<file path="src/rtl/uart_frame_rx.sv">
`timescale 1ns/1ps
`default_nettype none
// ============================================================================
// Module   : uart_frame_rx
// Purpose  : Assembles FRAME_BYTES payload bytes and a terminator byte from
//            the uart_rx byte stream into one frame. It applies an inter-byte
//            timeout, resynchronises on the terminator after a framing error,
//            and presents only complete, good frames downstream. The last
//            good frame is held until the next one is accepted.
// Ports    : clk            - system clock
//            reset_uart     - synchronous active-high reset
//            i_rx_valid     - one-cycle strobe, i_rx_data valid
//            i_rx_data      - received byte
//            i_rx_break     - line break, aborts any frame in progress
//            o_frame_data   - last good frame, first byte in the MSBs
//            o_frame_valid  - one-cycle pulse when o_frame_data updates
//            o_err_term     - pulse: terminator slot held a wrong byte
//            o_err_timeout  - pulse: inter-byte timeout inside a frame
//            o_err_chk      - pulse: checksum mismatch (checksum build only)
//            o_frame_count  - good frame count, wraps 255 -> 0
//            o_busy         - high whenever a frame or resync is in progress
// Options  : UART_FRAME_RX_CHECKSUM_EN - adds an XOR checksum byte between
//            the payload and the terminator.
// Revision : 1.0 - initial release
// ============================================================================
module uart_frame_rx #(
    parameter int PAYLOAD_BITS   = 8,
    parameter int FRAME_BYTES    = 3,
    parameter int TERMINATOR     = 'h0A,
    parameter int TIMEOUT_CYCLES = 270_270
) (
    input  logic                                clk,
    input  logic                                reset_uart,
    input  logic                                i_rx_valid,
    input  logic [PAYLOAD_BITS-1:0]             i_rx_data,
    input  logic                                i_rx_break,
    output logic [FRAME_BYTES*PAYLOAD_BITS-1:0] o_frame_data,
    output logic                                o_frame_valid,
    output logic                                o_err_term,
    output logic                                o_err_timeout,
    output logic                                o_err_chk,
    output logic [7:0]                          o_frame_count,
    output logic                                o_busy
);

    localparam int c_FRAME_W = FRAME_BYTES * PAYLOAD_BITS;
    localparam int c_IDX_W   = 4;
    localparam int c_TMO_W   = (TIMEOUT_CYCLES > 2) ? $clog2(TIMEOUT_CYCLES) : 1;

    localparam logic [PAYLOAD_BITS-1:0] c_TERM     = PAYLOAD_BITS'(TERMINATOR);
    localparam logic [c_TMO_W-1:0]      c_TMO_LAST = c_TMO_W'(TIMEOUT_CYCLES - 1);
    localparam logic [c_IDX_W-1:0]      c_LAST_IDX = c_IDX_W'(FRAME_BYTES - 1);

    localparam logic [2:0] c_ST_IDLE    = 3'd0;
    localparam logic [2:0] c_ST_PAYLOAD = 3'd1;
    localparam logic [2:0] c_ST_TERM    = 3'd3;
    localparam logic [2:0] c_ST_RESYNC  = 3'd4;
`ifdef UART_FRAME_RX_CHECKSUM_EN
    localparam logic [2:0] c_ST_CHECK         = 3'd2;
    localparam logic [2:0] c_ST_AFTER_PAYLOAD = c_ST_CHECK;
`else
    localparam logic [2:0] c_ST_AFTER_PAYLOAD = c_ST_TERM;
`endif

    logic [2:0]              r_state_q,       w_state_d;
    logic [c_FRAME_W-1:0]    r_staging_q,     w_staging_d;
    logic [c_IDX_W-1:0]      r_idx_q,         w_idx_d;
    logic [c_TMO_W-1:0]      r_tmo_q,         w_tmo_d;
    logic [c_FRAME_W-1:0]    r_frame_data_q,  w_frame_data_d;
    logic                    r_frame_valid_q, w_frame_valid_d;
    logic                    r_err_term_q,    w_err_term_d;
    logic                    r_err_tmo_q,     w_err_tmo_d;
    logic [7:0]              r_count_q,       w_count_d;
    logic                    w_in_frame;
    logic                    w_expire;

`ifdef UART_FRAME_RX_CHECKSUM_EN
    logic                    r_err_chk_q,     w_err_chk_d;
    logic [PAYLOAD_BITS-1:0] w_xor;

    always_comb begin
        w_xor = '0;
        for (int i = 0; i < FRAME_BYTES; i++) begin
            w_xor = w_xor ^ r_staging_q[i*PAYLOAD_BITS +: PAYLOAD_BITS];
        end
    end
`endif

    // The timeout only guards the gap between bytes of a frame in progress;
    // idle line time and resync hunting are unbounded.
    always_comb begin
        w_in_frame = (r_state_q == c_ST_PAYLOAD) || (r_state_q == c_ST_TERM);
`ifdef UART_FRAME_RX_CHECKSUM_EN
        if (r_state_q == c_ST_CHECK) begin
            w_in_frame = 1'b1;
        end
`endif
    end

    // A strobe in the expiry cycle wins, so expiry needs an absent strobe.
    assign w_expire = w_in_frame && !i_rx_valid && (r_tmo_q == c_TMO_LAST);

    always_comb begin
        w_state_d       = r_state_q;
        w_staging_d     = r_staging_q;
        w_idx_d         = r_idx_q;
        w_frame_data_d  = r_frame_data_q;
        w_count_d       = r_count_q;
        w_frame_valid_d = 1'b0;
        w_err_term_d    = 1'b0;
        w_err_tmo_d     = 1'b0;
`ifdef UART_FRAME_RX_CHECKSUM_EN
        w_err_chk_d     = 1'b0;
`endif
        w_tmo_d = (w_in_frame && !i_rx_valid) ? (r_tmo_q + c_TMO_W'(1)) : '0;

        if ((r_state_q != c_ST_IDLE) && i_rx_break) begin
            // Break aborts silently and beats a simultaneous strobe.
            w_state_d   = c_ST_IDLE;
            w_staging_d = '0;
            w_idx_d     = '0;
            w_tmo_d     = '0;
        end else begin
            case (r_state_q)
                c_ST_IDLE: begin
                    if (i_rx_valid) begin
                        w_staging_d[c_FRAME_W-1 -: PAYLOAD_BITS] = i_rx_data;
                        w_idx_d   = c_IDX_W'(1);
                        w_state_d = (FRAME_BYTES == 1) ? c_ST_AFTER_PAYLOAD : c_ST_PAYLOAD;
                    end
                end
                c_ST_PAYLOAD: begin
                    if (i_rx_valid) begin
                        // Byte k lands in slot k counted down from the MSBs.
                        for (int i = 0; i < FRAME_BYTES; i++) begin
                            if (r_idx_q == c_IDX_W'(i)) begin
                                w_staging_d[(FRAME_BYTES-1-i)*PAYLOAD_BITS +: PAYLOAD_BITS] = i_rx_data;
                            end
                        end
                        w_idx_d = r_idx_q + c_IDX_W'(1);
                        if (r_idx_q == c_LAST_IDX) begin
                            w_state_d = c_ST_AFTER_PAYLOAD;
                        end
                    end
                end
`ifdef UART_FRAME_RX_CHECKSUM_EN
                c_ST_CHECK: begin
                    if (i_rx_valid) begin
                        if (i_rx_data == w_xor) begin
                            w_state_d = c_ST_TERM;
                        end else begin
                            w_err_chk_d = 1'b1;
                            w_state_d   = c_ST_RESYNC;
                            w_staging_d = '0;
                            w_idx_d     = '0;
                        end
                    end
                end
`endif
                c_ST_TERM: begin
                    if (i_rx_valid) begin
                        w_idx_d = '0;
                        if (i_rx_data == c_TERM) begin
                            w_frame_data_d  = r_staging_q;
                            w_frame_valid_d = 1'b1;
                            w_count_d       = r_count_q + 8'd1;
                            w_state_d       = c_ST_IDLE;
                        end else begin
                            w_err_term_d = 1'b1;
                            w_state_d    = c_ST_RESYNC;
                            w_staging_d  = '0;
                        end
                    end
                end
                c_ST_RESYNC: begin
                    if (i_rx_valid && (i_rx_data == c_TERM)) begin
                        w_state_d = c_ST_IDLE;
                    end
                end
                default: begin
                    w_state_d = c_ST_IDLE;
                end
            endcase

            if (w_expire) begin
                w_err_tmo_d = 1'b1;
                w_state_d   = c_ST_IDLE;
                w_staging_d = '0;
                w_idx_d     = '0;
                w_tmo_d     = '0;
            end
        end
    end

    always_ff @(posedge clk) begin
        if (reset_uart) begin
            r_state_q       <= c_ST_IDLE;
            r_staging_q     <= '0;
            r_idx_q         <= '0;
            r_tmo_q         <= '0;
            r_frame_data_q  <= '0;
            r_frame_valid_q <= 1'b0;
            r_err_term_q    <= 1'b0;
            r_err_tmo_q     <= 1'b0;
            r_count_q       <= 8'd0;
        end else begin
            r_state_q       <= w_state_d;
            r_staging_q     <= w_staging_d;
            r_idx_q         <= w_idx_d;
            r_tmo_q         <= w_tmo_d;
            r_frame_data_q  <= w_frame_data_d;
            r_frame_valid_q <= w_frame_valid_d;
            r_err_term_q    <= w_err_term_d;
            r_err_tmo_q     <= w_err_tmo_d;
            r_count_q       <= w_count_d;
        end
    end

`ifdef UART_FRAME_RX_CHECKSUM_EN
    always_ff @(posedge clk) begin
        if (reset_uart) begin
            r_err_chk_q <= 1'b0;
        end else begin
            r_err_chk_q <= w_err_chk_d;
        end
    end
    assign o_err_chk = r_err_chk_q;
`else
    assign o_err_chk = 1'b0;
`endif

    assign o_frame_data  = r_frame_data_q;
    assign o_frame_valid = r_frame_valid_q;
    assign o_err_term    = r_err_term_q;
    assign o_err_timeout = r_err_tmo_q;
    assign o_frame_count = r_count_q;
    assign o_busy        = (r_state_q != c_ST_IDLE);

endmodule
`default_nettype wire

</file>
<file path="config.mk">
export PLATFORM = ihp-sg13g2
export DESIGN_NAME = uart_frame_rx
export DESIGN_NICKNAME = d
export VERILOG_FILES = /design/src/rtl/uart_frame_rx.sv
export SDC_FILE = /design/constraint.sdc
export NUM_CORES = 1
export LEC_CHECK = 0
export ABC_AREA = 0
export BUFFER_PORTS_ARGS = -buffer_cell sg13g2_buf_2
export CAP_MARGIN = 20
export CORE_AREA = 24 24 134 137
export DETAILED_ROUTE_END_ITERATION = 6
export DIE_AREA = 0 0 158 161
export PLACE_DENSITY = 0.86
export SYNTH_ARGS = -nofsm -noshare
export SYNTH_HDL_FRONTEND = slang
export SYNTH_SLANG_ARGS = --single-unit
</file>
<file path="constraint.sdc">
create_clock -name clk -period 2.1 [get_ports clk]
set_input_delay 0.42 -clock clk [delete_from_list [all_inputs] [get_ports clk]]
set_output_delay 0.42 -clock clk [all_outputs]
set_load 0.01 [all_outputs]
</file>
==> impl_metrics.tcl, run 1 <==
set metrics [dict create \
    hold_viol_final 0 \
    crit_top_cell "nand4_1" \
    synthCells 429 \
    cts.sinks 85 \
    synthTopCellsByArea "dfrbpq_1 (57%), nand2_1 (7.4%), a21oi_1 (6.3%)" \
    violations "max-fanout violations" \
    cp_cell_sequence "nand4_1, nor4_1, nand4_1, nand2b_2, buf_2, buf_1, nor2_1" \
    p_total_mw 3.321 \
    power_density_nw_per_um2 376.4 \
    path_buf_inv 2 \
    placed_cell_area_um2 8373 \
    yosys.area.top_type "dfrbpq_1" \
    num_io_pins 49 \
    antenna_cells 0 \
    drtIter0Drc 189 \
    crit_type "register to register" \
    outcome "complete, but fails checks" \
    reg2reg_depth 7 \
    yosysTopAreaCellShare 0.5658 \
    wl_per_cell_um 21.99 \
    critPathRequiredTime_ns 2.32 \
    clk_path_buf_depth 2 \
    design_area_um2 8825 \
    ys_seq_elements 85 \
    overflow 0 \
    grt_usage 0.07289 \
    drcViolationCount 0 \
    numCtsBuffers 17 \
    cap_violations 0 \
    fill_cells 529 \
    drive_gt1_frac 0.1210 \
    worst_slew_pin_slew_ns 0.4077 \
    hp-class "input pin to register" \
    cp_top_family "simple AND/OR/NAND/NOR gates" \
    finalNetCount 598 \
    grt_pass1_vias 3324 \
    ys_seq_area_frac 0.5658 \
    gp_congestion 0.4580 \
    cp.arrival_ns 1.84 \
    nWellTaps 0 \
    fin_cells 595 \
    vias 3386 \
    crit_path_top_delay_cell "nor4_1" \
    start_kind "register" \
    dieArea_um2 25440 \
    final_max_slew_viol_count 0 \
    yosys_warnings 1 \
    synth_area_um2 7359 \
    relSlewSlack 0.8374 \
    dr.pass1.iters 4 \
    setup-tns-final_ns 0 \
    ctsHoldBuffers 0 \
    initial_core_util 0.6108 \
    antenna_found_initial 0 \
    insertion_delay_ns 0.34 \
    cts_root_buf "buf_4" \
    die_h_um 161 \
    cp_max_fo 7 \
    end_kind "register" \
    htreeDepth 4 \
    min_path_cells 3 \
    crit_cells 7 \
    grt_pass1_wl_um 21130 \
    fmax_ghz 0.6146 \
    setup_viol 0 \
    dpl.hpwl_um 10160 \
    leakage_nw 247.4 \
    tritoncts "built" \
    core_area_um2 12050 \
    antenna_left 0 \
    cpPeakStageDelay_ns 0.31 \
    cts.clk_slew.worst_paths_ns 0.04 \
    synth.distinct_cells 32 \
    area_growth_pct 19.92 \
    post-cts-setup-buffers 0 \
    fin_crit_sh 0.7748 \
    dpl.cell_count 567 \
    routed_wl_um 13090 \
    fp-row-count 29 \
    viasPerCell 5.691 \
    io_buffer_count 47 \
    irDropWorstVdd_mv 8.754 \
    fin_worst_skew_ns 0.003254 \
    min_period_ns 1.627 \
    grt_setup_unrepaired "no" \
    post_cts_resized 0 \
    syn_area_per_cell_um2 17.15 \
    die_w_um 158 \
    grt_max_degree 17 \
    drv_fanout 1 \
]
## Yosys cell counts (all sizes together)
cell type	n
nor2	50
nand2b	7
xnor2	12
a22oi	5
nand3	13
and2	4
nand3b	1
and3	1
tielo	1
nor2b	9
and4	2
or3	2
a21oi	51
buf	25
inv	8
xor2	14
nand4	6
o21ai	28
tiehi	1
nand2	76
a21o	2
nor3	7
a221oi	9
nor4	10
dfrbpq	85
## layout by cell type, fill, tap and decap left out
cell type,n
dfrbpq_1,85
tiehi,85
nand2_1,75
a21oi_1,51
nor2_1,48
buf_2,48
buf_1,31
o21ai_1,28
inv_1,19
buf_8,16
xor2_1,14
nand3_1,13
xnor2_1,12
nor2b_1,9
a221oi_1,9
nor4_1,8
nand2b_1,6
nand4_1,6
nor3_1,6
a22oi_1,5
and2_1,4
or3_1,2
nor4_2,2
a21o_1,2
and4_1,2
nor2_2,2
nand3b_1,1
nand2b_2,1
nor3_2,1
nand2_2,1
and3_1,1
tielo,1
buf_4,1
## layer usage
layer   wire, um  GRT usage  vias to the layer above
Metal1         -          -                     1768
Metal2      7560     0.2047                     1497
Metal3      4851    0.09705                      119
Metal4       662   0.001060                        2
Metal5        13          0                        -
## per-stage QoR
stage | util | setup slack, ns | hold WS [ns]
floorplan | - | 0.7447 | 0.2743
global placement | 0.6949 | 0.4424 | 0.2865
detailed placement | 0.6949 | 0.3726 | 0.2878
CTS | 0.7324 | 0.4716 | 0.2688
global route | 0.7324 | 0.2818 | 0.2634
finish | 0.7324 | 0.4729 | 0.2917
## final timing paths
path | from | endpoint | slack, ns
max | r_tmo_q[2] | r_staging_q[1] | 0.47
min reg2reg | o_frame_data[12] | o_frame_data[12] | 0.30
max reg2reg | r_tmo_q[2] | r_staging_q[1] | 0.47
min | i_rx_data[1] | r_staging_q[9] | 0.29
## worst min-delay path, delay by kind of cell
family | cells | cell delay, ns
AO/OA/AOI/OAI | 1 | 0.05
buffers and inverters | 1 | 0.08
AND/OR/NAND/NOR | 1 | 0.04
## where the power goes
group,switching [mW],internal (mW)
clock network,0.418,0.590
registers,0.00787,2.21
logic,0.0733,0.0253
## state kept, by name (all words and copies together), names as in the netlist, 3 cells and up
register,count
o_frame_count,8
r_idx_q,4
r_staging_q,24
o_frame_data,24
r_tmo_q,19
r_state_q,3
## final cells by class
type / instances / area, um2 / share of cell area
clock inverter: 11 / 59.88 / 0.006785
tie: 86 / 624.2 / 0.07072
multi-input combinational: 309 / 2881 / 0.3265
inverter: 8 / 43.55 / 0.004934
sequential: 85 / 4164 / 0.4718
timing repair buffer: 79 / 660.4 / 0.07484
clock buffer: 17 / 391.9 / 0.04441
## cells by family after synthesis
kind of cell / Yosys count / share of synthesized area
DFF: 85 / 0.5658
other: 2 / 0.001972
AOI/OAI and AO/OA: 95 / 0.1260
and+or+nand+nor: 188 / 0.2143
xor gates and xnor gates: 26 / 0.05128
buffers and inverters: 33 / 0.04068
Power figures use the tool's default switching activity.
==> run 2: changes to the inputs <==
- ABC_AREA: 0 -> 1
- CORE_AREA: 24 24 134 137 -> 24 24 137 140
- DIE_AREA: 0 0 158 161 -> 0 0 161 164
- PLACE_DENSITY: 0.86 -> 0.8
- clock period: 2.1 -> 1.6 ns (I/O delays scaled with it)
==> run 2 against run 1 <==
Compared with the run above: the run still ends with max-fanout violations unresolved; hold slack worse by 0.15 ns; sequential share of layout area down 0.20 points; power up 55%; global-route usage down 0.77 points; utilization down 4.0 points; cell count up 4.9%; maximum frequency up 14%; register-to-register slack worse by 0.30 ns; routed wire length down 8.1%; die area up 3.8%; critical path type unchanged; critical endpoint is now r_tmo_q[18].
==> impl_metrics.tcl, run 2 <==
set metrics [dict create \
    irDropWorstVdd_mv 9.192 \
    post_cts_resized 0 \
    viasPerCell 5.280 \
    io_buffer_count 47 \
    overflow 0 \
    fp-row-count 30 \
    yosys.area.top_type "dfrbpq_1" \
    ys_seq_elements 85 \
    ys.flop_type "dfrbpq_1" \
    hold_viol_final 0 \
    hp-class "input pin to register" \
    synth_most_common_cell "dfrbpq_1" \
    worst_slew_pin_slew_ns 0.2494 \
    cp_max_fo 4 \
    grt_setup_unrepaired "no" \
    gp_congestion 0.5112 \
    grt_usage 0.06522 \
    antenna_left 0 \
    initial_core_util 0.5549 \
    drtIter0Drc 226 \
    postLayoutCoreUtil 0.6929 \
    fin_worst_skew_ns 0.004696 \
    reg2reg_depth 10 \
    setup-tns-final_ns 0 \
    yosys_warnings 1 \
    start_kind "register" \
    min_path_cells 2 \
    cp_top_family "simple AND/OR/NAND/NOR gates" \
    cts.sinks 85 \
    cts.clk_slew.worst_paths_ns 0.03 \
    drive_gt1_frac 0.1474 \
    nWellTaps 0 \
    cp_cell_sequence "nand2_2, nor2_2, nand4_1, buf_4, nor3_2, nand4_1, nor3_2, nand3_1, nand2_1, nor2b_2" \
    rr_startpoint "r_tmo_q[0]" \
    final_cell_mix "dfrbpq_1 (85), tiehi (85), inv_1 (79)" \
    clk_path_buf_depth 2 \
    routed_wl_um 12020 \
    antenna_found_initial 0 \
    area_growth_pct 24.87 \
    die_h_um 164 \
    grt_pass1_vias 3326 \
    cpPeakStageDelay_ns 0.22 \
    min_from "reset_uart" \
    ys_seq_area_frac 0.5867 \
    drv_fanout 1 \
    antenna_cells 0 \
    htreeDepth 4 \
    grt_max_degree 17 \
    fin_cells 624 \
    die_w_um 161 \
    fin_ws_ns 0.1699 \
    synth_common_cells "dfrbpq_1 (85), inv_1 (68), a21oi_1 (60)" \
    min_period_ns 1.430 \
    synth_area_um2 7098 \
    synthCells 446 \
    synthTopCellsByArea "dfrbpq_1 (59%), a21oi_1 (7.7%), o21ai_1 (5.8%)" \
    wl_per_cell_um 19.27 \
    final_max_slew_viol_count 0 \
    cp.arrival_ns 1.64 \
    path_buf_inv 1 \
    crit_path_top_delay_cell "dfrbpq_1" \
    relSlewSlack 0.9005 \
    crit_type "register to register" \
    violations "max-fanout violations" \
    drcViolationCount 0 \
    power_density_nw_per_um2 580.5 \
    dr.pass1.iters 4 \
    critPathRequiredTime_ns 1.81 \
    dpl.hpwl_um 9418 \
    synth.distinct_cells 27 \
    r2r_end "r_tmo_q[18]" \
    grt_pass1_wl_um 19780 \
    ctsHoldBuffers 0 \
    leakage_nw 290.0 \
    core_area_um2 12790 \
    tritoncts "built" \
    vias 3295 \
    yosysTopAreaCellShare 0.5867 \
    dpl.cell_count 591 \
    end_kind "register" \
    hold-path-endpoint "o_frame_valid" \
    post-cts-setup-buffers 0 \
    num_io_pins 49 \
    fin_crit_sh 0.8938 \
    cap_violations 0 \
    dieArea_um2 26400 \
    finalNetCount 627 \
    cts_root_buf "buf_4" \
    insertion_delay_ns 0.33 \
    numCtsBuffers 17 \
    fmax_ghz 0.6993 \
    pre_cts_slack_ns 0.06714 \
    outcome "complete, but fails checks" \
    syn_area_per_cell_um2 15.91 \
    setup_viol 0 \
    rrSetupSlack_ns 0.17 \
]
==> run 2: kinds of logic after synthesis <==
| kind of cell | synth area share |
|---|---|
| simple gates | 0.1966 |
| other cells | 0.002045 |
| buf+inv | 0.07106 |
| xor+xnor | 0.006135 |
| compound gates | 0.1375 |
| flops | 0.5867 |
==> run 2: power by group <==
part           switching (mW)  internal (mW)
registers              0.0555           3.15
logic                   0.420          0.199
clock network           0.548          0.774
total                    1.02           4.12
==> run 2: metal layers <==
layer,share of wire,vias to the layer above,wire [um],track usage
Metal4,0.039,0,471,0.0005237
Metal5,0,-,0,0
Metal1,-,1781,-,-
Metal3,0.43,88,5133,0.09739
Metal2,0.53,1426,6417,0.1725
==> run 2: cell type report <==
class                   count  area, um2
clock inverters            11      59.88
clock buffers              17      391.9
tie cells                  86      624.2
inverters                  71      391.9
multi-input cells         273       2415
repair buffers             81      816.5
flip-flops and latches     85       4164
fillers                   622       3928
==> run 2: how the worst max path moves through the flow <==
stage | from | end | slack [ns] | depth (start not counted)
after floorplan | i_rx_data[2] | o_frame_count[5] | 0.29 | 8
after global placement | i_rx_data[2] | o_frame_count[5] | 0.11 | 9
after detailed placement | i_rx_data[6] | o_frame_count[5] | 0.07 | 9
after CTS | r_state_q[0] | o_frame_count[5] | 0.14 | 11
after global routing | r_state_q[0] | r_staging_q[7] | 0.0005 | 12
final | r_tmo_q[0] | r_tmo_q[18] | 0.17 | 10
==> run 2: per-stage QoR <==
step / cell area, um2 / hold WS, ns / total power [mW]
after floorplan: 7708 / 0.2660 / 3.635
after global placement: 8368 / 0.2776 / 3.817
after detailed placement: 8368 / 0.2848 / 3.837
after CTS: 8820 / 0.1373 / 5.168
after global routing: 8863 / 0.1341 / 5.367
final: 8863 / 0.1462 / 5.145
==> run 2: worst register-to-register path, stage by stage, from the launching register on <==
cell	delay, ns
dfrbpq_1	0.22
nand2_2	0.08
nor2_2	0.10
nand4_1	0.15
buf_4	0.12
nor3_2	0.08
nand4_1	0.17
nor3_2	0.13
nand3_1	0.12
nand2_1	0.05
nor2b_2	0.10
